--- src/rtl/io_confirm_ctrl.sv ---
// -----------------------------------------------------------------------------
// io_confirm_ctrl
// MMIO sequencer sitting between the Controller/ALU and the board I/O.
// - Switch reads (SW_ADDR) stall the core until a debounced confirm pulse
//   arrives, then return the switches latched on that edge for one HOLD cycle.
// - LED (LED_ADDR, low 16 bits) and 7-seg (SEG_ADDR, 32 bits) registers are
//   read combinationally with no stall and written on the clock edge.
//
// Ports:
//   clock      in   1   CPU clock
//   reset      in   1   synchronous, active-high
//   io_read    in   1   IORead from Controller
//   io_write   in   1   IOWrite from Controller
//   addr       in   32  IO address (ALU result)
//   wdata      in   32  store data
//   switches   in   16  board switches
//   confirm    in   1   one-cycle debounced confirm pulse
//   rdata      out  32  IO read data to MemOrIO
//   stall      out  1   hold PC / regfile write
//   led_out    out  16  LED register
//   seg_data   out  32  7-seg register
//   timed_out  out  1   sticky: last switch read ended by timeout
//
// Configuration macro: IO_CONFIRM_TIMEOUT_EN
//   Defined   -> a switch read also ends after TIMEOUT_CYCLES cycles in
//                WAIT_CONF without confirm, setting timed_out.
//   Undefined -> WAIT_CONF waits for confirm indefinitely; timed_out is 0.
// -----------------------------------------------------------------------------
module io_confirm_ctrl #(
    parameter logic [31:0] SW_ADDR        = 32'hFFFF_FC70,
    parameter logic [31:0] LED_ADDR       = 32'hFFFF_FC60,
    parameter logic [31:0] SEG_ADDR       = 32'hFFFF_FC80,
    parameter logic [31:0] TIMEOUT_CYCLES = 32'd50_000_000
) (
    input  logic        clock,
    input  logic        reset,
    input  logic        io_read,
    input  logic        io_write,
    input  logic [31:0] addr,
    input  logic [31:0] wdata,
    input  logic [15:0] switches,
    input  logic        confirm,
    output logic [31:0] rdata,
    output logic        stall,
    output logic [15:0] led_out,
    output logic [31:0] seg_data,
    output logic        timed_out
);

    typedef enum logic [1:0] {
        ST_IDLE      = 2'd0,
        ST_WAIT_CONF = 2'd1,
        ST_HOLD      = 2'd2
    } state_t;

    state_t      state_r;
    state_t      state_next_s;
    logic [15:0] sw_latch_r;
    logic [15:0] led_r;
    logic [31:0] seg_r;
    logic        hit_sw_s;
    logic        hit_led_s;
    logic        hit_seg_s;
    logic        stall_s;
    logic        latch_s;
    logic        timeout_hit_s;
    logic        write_ok_s;
    logic [31:0] rdata_s;

    assign hit_sw_s  = (addr == SW_ADDR);
    assign hit_led_s = (addr == LED_ADDR);
    assign hit_seg_s = (addr == SEG_ADDR);

`ifdef IO_CONFIRM_TIMEOUT_EN
    logic [31:0] count_r;
    logic        timed_out_r;

    assign timeout_hit_s = (count_r == (TIMEOUT_CYCLES - 32'd1));

    // Confirm wait counter: cleared on entry to WAIT_CONF, counts every cycle there
    always_ff @(posedge clock) begin
        if (reset) begin
            count_r <= 32'd0;
        end else if ((state_r == ST_IDLE) && (state_next_s == ST_WAIT_CONF)) begin
            count_r <= 32'd0;
        end else if (state_r == ST_WAIT_CONF) begin
            count_r <= count_r + 32'd1;
        end
    end

    // Sticky timeout flag: set by a timeout latch, cleared by a confirm latch
    always_ff @(posedge clock) begin
        if (reset) begin
            timed_out_r <= 1'b0;
        end else if (latch_s) begin
            timed_out_r <= ~confirm;
        end
    end

    assign timed_out = timed_out_r;
`else
    // The timeout length has no function when the timeout is compiled out.
    logic unused_timeout_s;
    assign unused_timeout_s = ^TIMEOUT_CYCLES;
    assign timeout_hit_s    = 1'b0;
    assign timed_out        = 1'b0;
`endif

    // FSM state register
    always_ff @(posedge clock) begin
        if (reset) begin
            state_r <= ST_IDLE;
        end else begin
            state_r <= state_next_s;
        end
    end

    // Next-state, stall and latch-enable decode
    always_comb begin
        state_next_s = state_r;
        stall_s      = 1'b0;
        latch_s      = 1'b0;
        case (state_r)
            ST_IDLE: begin
                // Stall asserts in the request cycle itself so the PC holds at once.
                if (io_read && hit_sw_s) begin
                    stall_s      = 1'b1;
                    state_next_s = ST_WAIT_CONF;
                end else begin
                    state_next_s = ST_IDLE;
                end
            end
            ST_WAIT_CONF: begin
                stall_s = 1'b1;
                // Confirm has priority over a timeout landing on the same cycle.
                if (confirm || timeout_hit_s) begin
                    latch_s      = 1'b1;
                    state_next_s = ST_HOLD;
                end else begin
                    state_next_s = ST_WAIT_CONF;
                end
            end
            ST_HOLD: begin
                // The stalled load commits here; a still-asserted read must not re-trigger.
                state_next_s = ST_IDLE;
            end
            default: begin
                state_next_s = ST_IDLE;
            end
        endcase
    end

    // Switch capture on the edge that ends the wait
    always_ff @(posedge clock) begin
        if (reset) begin
            sw_latch_r <= 16'd0;
        end else if (latch_s) begin
            sw_latch_r <= switches;
        end
    end

    // A write is dropped when a read is asserted alongside it or the core is stalled.
    assign write_ok_s = io_write & ~io_read & ~stall_s;

    // LED and 7-seg data registers
    always_ff @(posedge clock) begin
        if (reset) begin
            led_r <= 16'd0;
            seg_r <= 32'd0;
        end else begin
            if (write_ok_s && hit_led_s) begin
                led_r <= wdata[15:0];
            end
            if (write_ok_s && hit_seg_s) begin
                seg_r <= wdata;
            end
        end
    end

    // Read data mux: HOLD returns the latch, otherwise zero-latency register reads
    always_comb begin
        rdata_s = 32'd0;
        if (state_r == ST_HOLD) begin
            rdata_s = {16'd0, sw_latch_r};
        end else if (io_read && hit_led_s) begin
            rdata_s = {16'd0, led_r};
        end else if (io_read && hit_seg_s) begin
            rdata_s = seg_r;
        end else begin
            rdata_s = 32'd0;
        end
    end

    assign rdata    = rdata_s;
    assign stall    = stall_s;
    assign led_out  = led_r;
    assign seg_data = seg_r;

endmodule
--- config.mk ---
export PLATFORM = ihp-sg13g2
export DESIGN_NAME = io_confirm_ctrl
export DESIGN_NICKNAME = d
export VERILOG_FILES = /design/src/rtl/io_confirm_ctrl.sv
export SDC_FILE = /design/constraint.sdc
export NUM_CORES = 1
export LEC_CHECK = 0
export ABC_CLOCK_PERIOD_IN_PS = 1500
export BUFFER_PORTS_ARGS = -buffer_cell sg13g2_buf_1
export CAP_MARGIN = 10
export CORE_UTILIZATION = 49
export DETAILED_ROUTE_END_ITERATION = 8
export GPL_TIMING_DRIVEN = 0
export PLACE_DENSITY = 0.81
export SETUP_SLACK_MARGIN = 0.15
export SYNTH_ARGS = -nofsm -noshare
export SYNTH_HDL_FRONTEND = slang
export SYNTH_SLANG_ARGS = --single-unit
--- constraint.sdc ---
create_clock -name clock -period 1.5 [get_ports clock]
set_clock_uncertainty 0.05 [all_clocks]
set_input_delay 0.075 -clock clock [delete_from_list [all_inputs] [get_ports clock]]
set_output_delay 0.075 -clock clock [all_outputs]
set_load 0.01 [all_outputs]
## Word-level counts from Yosys, hierarchy flattened

Index checks and enable logic that the tools add are counted.

- Output and inout port bits: 82
- Register bits after elaboration: 66
- Input bits: 85
- Word-level logic and storage cells: 29

- Mux-type cells: 10
- Bitwise logic cells: 4
- Equal/unequal tests: 5
- Reduce and logical (&&, ||, !) cells: 6

Operators with widths:

| operator | number |
|---|---|
| $eq A32 B32 Y1 const B | 3 |
| $mux W32 | 3 |
| $logic_and A1 B1 Y1 | 5 |
| $mux W1 | 4 |
| $pmux W2 S2 | 1 |
| $and A1 B1 Y1 | 2 |
| $eq A2 B1 Y1 const B | 1 |
| $eq A2 B2 Y1 const B | 1 |
| $logic_not A2 Y1 | 1 |
| $mux W2 | 1 |
| $not A1 Y1 | 2 |
| $pmux W1 S2 | 1 |

## Depth between registers and ports, before layout

Gate-level depths: netlist of run 1.

- Depth after elaboration: 7
- Depth in mapped cells: 8
- Mapped depth without buffers: 5

## Worst setup path before layout of run 1

Ideal clock, no wire load.

- Path kind: input to register
- From: in addr[2]
- To: reg seg_r[10], in the netlist seg_data[10]
- Data arrival time: 1.074 ns
- Path buffers: 1
- Setup time: 0.128 ns
- Stages on the path: 6
- Data required time: 1.322 ns
- Slack: 0.248 ns
- Path through: or4_1 > or4_1 > nor4_2 > buf_8 > nand2_2 > a21oi_2

- Cells in the longest elaborated chain, start to end: 7
- Elaborated cells on any way between the ends: 8
- Those cells by class: eq/ne: 2; mux: 2; bitwise: 2; reduce/logical: 2

Ends and longest elaborated chain:

| item | line | text |
|---|---|---|
| start: declaration | 39 | `input logic [31:0] addr,` |
| $eq A32 B32 Y1 | 70 | `assign hit_sw_s = (addr == SW_ADDR);` |
| $logic_and A1 B1 Y1 | 126 | `if (io_read && hit_sw_s) begin` |
| $mux W1 | 126 |  |
| $pmux W1 S2 | 123 | `case (state_r)` |
| $not A1 Y1 | 163 | `assign write_ok_s = io_write & ~io_read & ~stall_s;` |
| $and A1 B1 Y1 | 163 |  |
| $logic_and A1 B1 Y1 * | 174 | `if (write_ok_s && hit_seg_s) begin` |
| end signal: assignment | 175 | `seg_r <= wdata;` |
| end: declaration | 60 | `logic [31:0] seg_r;` |

Every way passes the cells marked *; elsewhere a longest branch is shown, timed or not.
A chain may end at the register's enable or synchronous reset.

## Worst setup path after layout of run 1

- From: reg state_r[1]
- To: out rdata[2]

- Cells in the longest elaborated chain, start to end: 2

Ends and longest elaborated chain:

| item | line | text |
|---|---|---|
| start: declaration | 56 | `state_t state_r;` |
| start signal: assignment | 114 | `state_r <= state_next_s;` |
| $eq A2 B2 Y1 | 183 | `if (state_r == ST_HOLD) begin` |
| $mux W32 | 183 |  |
| end: declaration | 43 | `output logic [31:0] rdata,` |

Every way passes these cells.

==> impl.org, run 1 <==
** Floorplan
- During tapcell insertion the tool placed 0 well taps.
- Horizontal die dimension :: between 100 and 150 um
- Effective utilization at floorplan :: 0.512
- The die covers 22300 um^2.
- Core ar. :: 12500 um^2
- During I/O placement, the number of pins put on the boundary was 167.
- The floorplan step set the die height to ~150 um.
- # rows :: 29

** Routing
- Via/cell ratio :: just under 6
- For this run, design rule violations remaining after detail routing come to 0.
- The first detailed-routing pass took 4 iterations.
- Post-DRT Antenna Nets :: 0
- WL/cell :: ~31 um
- For this block, the initial DRC count from the detailed router was 496.
- Via count :: ~4.4k
- Summed over all layers, the routed wires come to ~23 mm.

** Worst hold path
- Counting instances, the worst hold path has a depth of 7.
- The path with the worst hold slack has its endpoint at led_out[0]$_SDFFE_PP0P_.
- In this run the worst hold path is classified as in -> reg.
- Worst hold path startpoint :: io_write

** Final layout
- Final layout net count :: 820
- Area growth from synthesis to layout :: 65.4%
- Fraction of layout instances using a drive strength above 1 :: 0.257
- The repair_antennas step left the layout with diodes totalling 0.
- Excluding fillers, the count of instances in the completed layout stands at 747.
- Measured on the finished design, the core utilization comes to 0.848.

** Global routing
- Antenna violations before repair :: 0
- Remaining global-route overflow :: 0
- The via count of the first global-routing pass is around 4.0k.
- Global-route wire length before repair :: 28.9 mm
- GRT Resource Usage Total :: 0.117
- Largest net degree at the start of global routing :: 17

** Yosys
- In this run the cell area of the synthesized design comes to 6390 um^2.
- Post-synthesis share of cell area spent on and, or, nand and nor gates :: 0.285
- Post-synth cell types :: 25
- Dominant combinational cell family by area after synthesis :: simple AND/OR/NAND/NOR gates
- Synthesis produced 388 cells.
- For this run, the number of Yosys warnings is 1.
- Share of the synthesized area in the top cell type :: 0.506
- Avg Inst Size Synth :: 16.5 um^2
- Post-synthesis xor/xnor area fraction :: 0
- Number of synthesized register bits :: 66
- Largest cells by area after synthesis :: sg13g2_dfrbpq_1, sg13g2_nand2_1, sg13g2_a21oi_2, sg13g2_nand2_2, sg13g2_a21oi_1
- Share of cell area taken by muxes after synthesis :: 0
- Sequential-to-total area share from yosys stat :: 0.506
- The area fraction in compound gates after synthesis came to 0.145.
- Summed over all instances, the cell type with the most area after synthesis is sg13g2_dfrbpq_1.

** Clock network
- TritonCTS built the clock tree.
- The H-tree was split into 4 levels.
- Buffers inserted during clock tree synthesis total 17.
- Clock-pin transition on the worst setup and hold timing paths :: 0.04 ns
- For the worst-skew pair, the clock arrives at the later sink with an insertion delay of 0.34 ns.
- CTS placed an instance of sg13g2_buf_4 at the clock tree root.
- The tree built by TritonCTS fans out to between 60 and 70 sinks.
- Clock buffer depth :: 2

** Pwr
- Peak supply drop :: 6.04 mV
- Cell internal power dissipation :: 3.33 mW
- Lkg Pwr :: 235 nW
- Clock group share of total power :: 0.350
- For this design the total switching power over the nets is 674 uW.
- Comb pwr share :: 0.057
- Sequential group share of total power :: 0.594
- Switching share of power :: 0.168
- In this run the power density over the cells is 379 nW/um^2.

** Placed design
- Worst slack, placed :: -0.276 ns
- Final estimated routing congestion in global placement :: ~0.53
- Number of placed instances, taps included :: 639
- DPL Wire Length :: 13.7 mm
- During placement, the flow inserted port buffers numbering about 160.

** STA
- Unrepaired setup endpoints after global routing :: yes
- Max-fanout violation count :: 1
- In the finished design, the share of the clock period the worst path needs comes to 1.17.
- Time the worst path needs with I/O delays and setup :: 1.76 ns
- The max-slew violation count is 0.
- Measured against its own limit, the worst slew margin works out to 0.875.
- At the pin with the least slew margin, the transition time is 0.314 ns.
- The hold violation total from the final report came to 0.
- Total setup violations reported at the end of the flow :: 32
- In the final timing run, aggregate negative setup slack is -6.64 ns.
- Static timing analysis puts the maximum clock frequency at 569 MHz.
- Setup slack on the critical path of the routed design comes to -0.258 ns.

** Worst setup path
- Crit path DAT :: 1.63 ns
- Critical Path Fanout Max :: 8
- Register-to-Register Setup Slack :: roughly 0.060 ns
- The worst register-to-register path ends at state_r[0]$_SDFF_PP0_.
- The worst setup path is of the reg -> out kind.
- For the worst setup path, the data required time is approximately 1.4 ns.
- Source of the worst register-to-register timing path :: state_r[1]$_SDFF_PP0_
- The worst setup path is launched from a flop.
- The worst setup path is captured at an output port.
- Measured in cells, the most critical reg-to-reg path has a length of 7.

** Status
- The flow ran to the end, but the final reports show violations.
- The final reports fail on max-fanout violations, negative setup slack.

** Job
- Max-cap violations in this run came to 0.
[worst max-delay path, stage by stage (launching register included)]
cell and delay (ns):
sg13g2_dfrbpq_2 0.20, sg13g2_nor2b_2 0.10, sg13g2_nand2b_2 0.14, sg13g2_nor4_2 0.31, sg13g2_buf_2 0.19, sg13g2_buf_8 0.10, sg13g2_a22oi_1 0.10, sg13g2_nand2_1 0.06
sg13g2_buf_2 0.09
[registers in the layout (all words and copies together), names as in the netlist]
register,cells
led_out,16
state_r,2
sw_latch_r,16
seg_data,32
[Yosys cell counts]
library cell and number:
sg13g2_nor2b_1 4, sg13g2_tielo 1, sg13g2_dfrbpq_1 66, sg13g2_nand3b_1 2
sg13g2_inv_4 1, sg13g2_or2_2 1, sg13g2_a22oi_1 16, sg13g2_nor4_2 4
sg13g2_dlygate4sd2_1 2, sg13g2_nor2b_2 1, sg13g2_buf_2 3, sg13g2_nand2_2 30
sg13g2_tiehi 1, sg13g2_and2_1 19, sg13g2_buf_8 9, sg13g2_nand2b_1 3
sg13g2_nand4_1 6, sg13g2_or4_1 5, sg13g2_a21oi_1 35, sg13g2_buf_4 2
sg13g2_nor4_1 1, sg13g2_buf_1 12, sg13g2_nor2_1 3, sg13g2_nand2_1 131
sg13g2_a21oi_2 30
[stage by stage]
stage | hold slack, ns | area [um^2] | power, mW
floorplan | 0.126 | 6860 | 2.45
global placement | 0.192 | 8050 | 2.52
detailed placement | 0.175 | 8210 | 2.52
CTS | 0.134 | 9880 | 3.96
global route | 0.176 | 10600 | 4.11
finish | 0.177 | 10600 | 4.01
[cells by family after synthesis]
kind of cell,Yosys count
and+or+nand+nor,210
buffers and inverters,29
DFF,66
other,2
AOI/OAI and AO/OA,81
[placed cells by master (no fill, tap or decap), drive strengths merged, types with 5 or more instances in the layout]
cell type and n:
buf 254, nand2 161, tiehi 66, dfrbpq 66, a21oi 65, dlygate4sd3 52, and2 19, a22oi 16
inv 15, nand4 6, or4 5, nor4 5, nor2b 5
[power groups by stage]
stage / combinational [mW] / clock (mW) / sequential (mW)
after CTS: 0.205 / 1.37 / 2.38
final: 0.226 / 1.40 / 2.38
after detailed placement: 0.120 / 0 / 2.40
after global routing: 0.242 / 1.49 / 2.38
after global placement: 0.112 / 0 / 2.40
after floorplan: 0.0470 / 0 / 2.40
[how the worst max path moves through the flow]
stage	start	to	slack [ns]	cells past startpoint
6_report	state_r[1]$_SDFF_PP0_	rdata[2]	-0.26	8
5_1_grt	state_r[1]$_SDFF_PP0_	rdata[2]	-0.31	8
4_1_cts	state_r[1]$_SDFF_PP0_	rdata[25]	-0.03	8
3_5_place_dp	addr[22]	led_out[3]$_SDFFE_PP0P_	-0.28	9
3_3_place_gp	addr[23]	led_out[1]$_SDFFE_PP0P_	-0.04	8
2_1_floorplan	addr[2]	seg_data[10]$_SDFFE_PP0P_	0.25	6
[metal layers]
metal,track usage,share of wire,vias up,routed length (um)
Metal1,-,-,1980,-
Metal2,0.313,0.52,2053,12100
Metal3,0.169,0.38,354,8870
Metal4,0.00373,0.10,6,2450
Metal5,0,0.0015,-,34
[final cells by class]
type                    instances  area (um^2)
flip-flops and latches         66         3240
repair buffers                263         2950
multi-input cells             291         2850
fillers                       385         1900
plain buffers                  28          561
tie cells                      67          486
clock buffers                  17          392
clock inverters                14         76.2
inverters                       1         10.9
[what timing repair did]
action | in CTS | in global routing
hold buffers | 52 | 0
endpoints found under the hold margin | 66 | 0
pin swaps | 34 | 37
gates resized for setup | 70 | 71
endpoints found under the setup margin | 78 | 78
setup buffers | 15 | 10
No activity file was read; power rests on OpenSTA's default activity.
==> run 2, diff against run 1 <==
- PLACE_DENSITY: 0.81 -> 0.86
==> impl.org, run 2 (synthesis results as in run 1) <==
** Worst setup path
- In this run the critical register-to-register path is launched from state_r[1]$_SDFF_PP0_.
- Critical Path Fanout Max :: 8
- Traced cell by cell, the critical path runs through nor2b_2, nand2b_2, nor4_2, buf_2, buf_8, a22oi_1, nand2_1, buf_2.
- In this run the critical register-to-register path is captured at seg_data[19]$_SDFFE_PP0P_.
- In this design, the largest share of critical-path delay is due to simple AND/OR/NAND/NOR gates.
- The most numerous cell type found on the critical path is sg13g2_buf_2.
- Together, buffers and inverters on the worst path number 3.
- Type of origin of the critical path :: flop
- The worst setup path is captured at an output port.
- Slowest CP cell :: sg13g2_nor4_2
- Register-to-Register Setup Slack :: 0.07 ns
- The worst setup path is of the reg -> out kind.
- In this design, the stage delay of the slowest critical-path cell is 0.24 ns.
- For the worst setup path, the data required time is 1.37 ns.
- The worst register-to-register path has a depth of 12.
- Data on the critical path arrives at its endpoint at between 1.5 and 2 ns.

** Floorplan
- The region available for standard cell placement spans 12500 um^2.
- Height of the die :: 149 um
- After floorplanning, the core was divided into 29 placement rows.
- I/O pin count :: 167
- The flow inserted 0 tap cells.
- The die covers 22300 um^2.
- The initial utilization of the core area, before any placement, comes to 0.512.
- The die is 149 um wide.

** Routing
- Initial DRC count :: 435
- Detailed routing placed a total of slightly above 9 mm of wire on Metal3.
- After detailed routing, the total wire length is 23.3 mm.
- Via/cell ratio :: 5.79
- DRC violation count after routing :: 0
- The pre-antenna-repair detailed-routing pass consisted of 5 iterations.
- In this run the remaining antenna-violating nets after routing total 0.
- Summed over all nets, wire length on Metal4 after detailed routing comes to 2.15 mm.
- The detailed router placed between 4k and 5k vias in this run.
- Dividing the detail-routed wire length by the instance count gives 31.1 um.
- For this block, wires on Metal2 add up to 12.1 mm.

** Clock network
- After clock tree synthesis, the clock-pin slew on the worst setup and hold paths is around 0.04 ns.
- Counting every sink on the clock net gives 66.
- In this run the deepest clock path goes through 2 buffers.
- H-tree depth reported by CTS :: 4
- TritonCTS built the clock tree.
- The later pin in the worst-skew pair is clocked with a latency of 0.34 ns.
- TritonCTS created 17 clock buffers.
- Clock tree root buffer cell :: sg13g2_buf_4

** Global routing
- GRT Resource Usage Total :: 0.114
- The initial antenna violation count was 0.
- Via count of the first global-routing pass :: between 3k and 4k
- Entering global routing, the biggest net connects 17 pins.
- After global routing the overflow that remains totals 0.
- The first global-routing pass estimated about 28 mm of wire.

** Final layout
- The finished cells cover 10700 um^2.
- The final layout contains about 820 nets.
- The library cell used most frequently in the layout, excluding fill and tap cells, is sg13g2_buf_1.
- Measured on the finished design, the core utilization comes to 0.861.
- The top cell types in the final layout, fill and taps aside, are sg13g2_buf_1, sg13g2_nand2_1, sg13g2_nand2_2.
- Of the cells placed in the final design, the portion with a size suffix greater than 1 is 0.304.
- Inserted Diodes :: 0
- The area growth from synthesis to layout is 68.1%.
- The register with the most flip-flops in the layout has 32 of them.
- The count of cells in the finished layout, fillers not included, comes to 751.

** STA
- Total negative slack :: -2.96 ns
- The max-slew violation count came to 0.
- Slew HR :: 0.888
- Least setup slack across all paths after layout :: -0.138 ns
- Total setup violations reported at the end of the flow :: 32
- Setup repair after global routing could not meet its margin everywhere.
- The number of max-fanout violations in the final report came to 1.
- Dividing the final minimum period by the clock period gives 1.09.
- Subtracting the final worst setup slack from the clock period gives 1.64 ns.
- Worst hold slack :: 0.229 ns
- Tightest Pin Transition :: ~0.28 ns
- Number of hold-slack violations in the final timing report :: 0
- Achievable frequency :: roughly 600 MHz

** Placed design
- The wire-length estimate of the detail-placed layout is 13.2 mm.
- Placed Area :: ~8200 um^2
- Prior to clock tree synthesis, the placed netlist has a worst setup slack of -0.275 ns.
- Buffers added on ports :: approximately 160
- Counting tap cells, the placed design contains a total of 639 instances.
- Final estimated routing congestion in global placement :: 0.538

** Worst hold path
- Class of the tightest hold or removal check :: in -> reg
- Hold Path Cell Cnt :: 4
- Worst hold path startpoint :: switches[9]
- The worst hold path terminates at sw_latch_r[9]$_SDFFE_PP0P_.

** Pwr
- Power per cell area :: 373 nW/um^2
- The design draws approximately 4.0 mW.
- The worst-case IR drop observed on VDD is approximately 11 mV.
- For this design the static power due to leakage is ~230 nW.

** Status
- The checks that failed: max-fanout violations, negative setup slack.
- Run status :: finished with violations

** Job
- Max-cap violations in this run came to 0.
run 2: changes by cell type in the layout (fill, tap and decap cells not counted):
| cell | previous run | this run |
|---|---|---|
| sg13g2_nand2_1 | 112 | 90 |
| sg13g2_nand2_2 | 49 | 71 |
| sg13g2_a21oi_1 | 30 | 21 |
| sg13g2_a21oi_2 | 35 | 44 |
| sg13g2_buf_2 | 41 | 49 |
| sg13g2_buf_1 | 158 | 155 |
| sg13g2_buf_4 | 8 | 6 |
| sg13g2_and2_1 | 18 | 19 |
| sg13g2_and2_2 | 1 | 0 |
| sg13g2_buf_8 | 34 | 35 |
| sg13g2_dfrbpq_1 | 64 | 65 |
| sg13g2_dfrbpq_2 | 2 | 1 |
run 2: worst max-delay path by stage:
stage | from | depth (start not counted) | endpoint | slack [ns]
floorplan | addr[2] | 6 | seg_data[10]$_SDFFE_PP0P_ | 0.25
global placement | addr[23] | 9 | rdata[14] | -0.03
detailed placement | addr[23] | 9 | led_out[1]$_SDFFE_PP0P_ | -0.27
CTS | state_r[1]$_SDFF_PP0_ | 8 | rdata[25] | -0.004
global route | state_r[0]$_SDFF_PP0_ | 8 | rdata[3] | -0.21
finish | state_r[0]$_SDFF_PP0_ | 8 | rdata[3] | -0.14
run 2: tightest hold or removal path, delay by kind of cell:
kind                   cells  cell delay, ns
AOI/OAI and AO/OA          1            0.05
buffers and inverters      2            0.42
and+or+nand+nor            1            0.03
run 2: per-layer routing:
metal | vias up | track usage | part of all wire
Metal4 | 5 | 0.00228 | 0.092
Metal5 | - | 0 | 0.0013
Metal3 | 271 | 0.168 | 0.39
Metal1 | 1989 | - | -
Metal2 | 2081 | 0.303 | 0.52
run 2: area by class of cell:
class	instances	area [um^2]
sequential	66	3240
timing repair buffer	267	3040
multi-input combinational	291	2980
fill	365	1730
buffer	28	519
tie	67	486
clock buffer	17	392
clock inverter	14	76.2
inverter	1	10.9
run 2: repair_timing:
action | in CTS | in global routing
pin swaps | 32 | 52
endpoints found under the setup margin | 78 | 79
hold buffers | 52 | 0
setup buffers | 13 | 16
resized for setup | 69 | 104
cloned | 0 | 0
endpoints found under the hold margin | 66 | 0
run 2: report_power, final:
part             switching, mW  total, mW  internal (mW)
Clock                    0.568       1.40          0.832
Sequential     0.0000000000469       2.38           2.38
Combinational            0.110      0.231          0.121
==> run 3, diff against run 2 <==
- ABC_CLOCK_PERIOD_IN_PS: 1500 -> 1550
- clock period: 1.5 -> 1.55 ns (I/O delays scaled with it)
==> impl.org, run 3 (synthesis results as in run 1) <==
** STA
- Max-fanout violation count :: 1
- Setup repair after global routing could not meet its margin everywhere.
- The max-slew violation count came to 0.
- Post-route clock period utilization :: 1.01
- Based on the critical path, the design can be clocked at up to ~640 MHz.
- The tightest hold path in the finished design has a slack of between 0.2 and 0.25 ns.
- Number of hold-slack violations in the final timing report :: 0
- Slew HR :: 0.889
- The routed design could run at a clock period as short as 1.57 ns.
- Setup slack on the critical path of the routed design comes to -0.0176 ns.
- Total setup violations reported at the end of the flow :: 8
- Tightest Pin Transition :: around 0.28 ns

** Placed design
- After legalization and detailed placement, the total HPWL measured 13.2 mm.
- The congestion estimate from routability-driven global placement came to 0.538.
- Buffers added on ports :: 164
- Worst slack, placed :: -0.227 ns

** Worst setup path
- Data arrives at the worst endpoint at about 1.4 ns.
- Kind of end point of the critical path :: output port
- In this design, the critical path's most frequently occurring cell is sg13g2_buf_2.
- Source of the worst register-to-register timing path :: state_r[1]$_SDFF_PP0_
- Count of buffer and inverter cells on the critical path :: 3
- The largest individual stage delay along the critical path comes from the cell sg13g2_nor4_2.
- For the worst setup path, the data required time is between 1 and 1.5 ns.
- Along the worst path, the maximum fanout reaches 8.
- The critical path goes through nor2b_2, nand2b_2, nor4_2, buf_2, buf_8, a22oi_1, nand2_1, buf_2.
- For this run, the slowest stage of the critical path takes 0.21 ns.
- The worst setup path is launched from a flop.
- Worst Path Class, Setup :: reg -> out
- Family with the most delay on the worst path :: simple AND/OR/NAND/NOR gates
- Launch point of the worst path :: state_r[1]$_SDFF_PP0_

** Routing
- Via count :: approximately 4.2k
- After detailed routing, the number of remaining DRC violations is 0.
- After the first detailed-routing iteration, the DRC count stood at 407.
- Wire length after detailed routing :: about 21 mm
- The pre-antenna-repair detailed-routing pass consisted of 5 iterations.
- Post-DRT Antenna Nets :: 0
- WL/cell :: 28.1 um
- Dividing the detail-routed via count by the number of cells gives 5.59.

** Final layout
- Inserted Diodes :: 0
- Of the cells placed in the final design, the portion with a size suffix greater than 1 is 0.243.
- Max reg flops :: 32
- Commonest non-fill, non-tap cells in the layout :: sg13g2_buf_1, sg13g2_nand2_1, sg13g2_tiehi
- The library cell used most frequently in the layout, excluding fill and tap cells, is sg13g2_buf_1.
- Final layout net count :: 818
- Area growth from synthesis to layout :: 59.2%

** Global routing
- Antenna violations before repair :: 0
- Global-route wire length before repair :: 27.8 mm
- For this run the aggregate overflow at the end of global routing stands at 0.
- GRT Resource Usage Total :: 0.113
- The via count of the first global-routing pass was 3903.
- Entering global routing, the biggest net connects 17 pins.

** Worst hold path
- Worst hold path startpoint :: switches[9]
- Class of the tightest hold or removal check :: in -> reg

** Floorplan
- The die covers 22300 um^2.
- Core ar. :: 12500 um^2
- Effective utilization at floorplan :: 0.512
- In this run the vertical extent of the chip is ~150 um.
- Horizontal die dimension :: 149 um
- Number of well-tap cells placed :: 0
- After floorplanning, the core was divided into 29 placement rows.
- I/O pin count :: between 150 and 200

** Pwr
- Across the VDD grid, the largest voltage drop is 11.1 mV.
- Power spread over the standard cell area amounts to 378 nW/um^2.
- The analysis attributes to cell leakage a power of 241 nW.
- Total power for the finished layout comes to 3.85 mW.

** Clock network
- After clock tree synthesis, the clock-pin slew on the worst setup and hold paths is roughly 0.030 ns.
- No sink is reached through more buffers than the 2 on the longest clock path.
- The later pin in the worst-skew pair is clocked with a latency of 0.33 ns.
- The clock drives 66 sinks.
- Number of buffers added by the clock tree synthesis step :: 17
- CTS tree :: done
- H-tree depth reported by CTS :: 4
- The tree is rooted in a sg13g2_buf_4.

** Status
- The run finished, with violations left.
- Failing checks :: max-fanout violations, negative setup slack

** Job
- Across the run, the number of max-cap violations was 0.
-- run 3: what timing repair did --
item / 4_1_cts / 5_1_grt
endpoints found under the setup margin: 68 / 76
cloned: 0 / 0
setup buffers: 13 / 10
pin swaps: 30 / 26
endpoints found under the hold margin: 66 / 0
hold buffers: 52 / 0
resized for setup: 62 / 45
-- run 3: worst paths after layout --
check                                                   to  slack [ns]  depth (start not counted)
worst min register to register  sw_latch_r[9]$_SDFFE_PP0P_        0.25                          2
worst max register to register   seg_data[23]$_SDFFE_PP0P_        0.08                         12
worst min-delay path            sw_latch_r[9]$_SDFFE_PP0P_        0.23                          4
worst max-delay path                              rdata[4]       -0.02                          8
-- run 3: final cells by class --
type / count / area [um^2]
multi-input combinational: 291 / 2820
clock inverter: 14 / 76.2
timing repair buffer: 261 / 2740
buffer: 28 / 419
inverter: 1 / 10.9
fill: 443 / 2300
sequential: 66 / 3240
tie: 67 / 486
clock buffer: 17 / 392
-- run 3: per-layer routing --
layer   track usage  routed length, um  vias up
Metal4      0.00310               1710        6
Metal1            -                  -     1977
Metal2        0.299              10900     1954
Metal3        0.164               8320      228
Metal5            0                 30        -
-- run 3: stage by stage --
step | instances | cell area (um^2) | utilization | setup TNS, ns
2_1_floorplan | 453 | 6860 | - | 0
3_3_place_gp | 617 | 8050 | 0.646 | 0
3_5_place_dp | 639 | 8210 | 0.659 | -8.45
4_1_cts | 735 | 9830 | 0.788 | 0
5_1_grt | 745 | 10200 | 0.816 | -1.41
6_report | 745 | 10200 | 0.816 | -0.0851
-- run 3: power breakdown --
| group | switching, mW | internal [mW] |
|---|---|---|
| sequential | 0.0000000000388 | 2.30 |
| clock | 0.526 | 0.804 |
| combinational | 0.0974 | 0.116 |
| total | 0.623 | 3.22 |
-- run 3: worst min-delay path, stage by stage --
cell,delay [ns]
sg13g2_dlygate4sd3_1,0.36
sg13g2_buf_1,0.07
sg13g2_nand2_1,0.03
sg13g2_a21oi_1,0.05
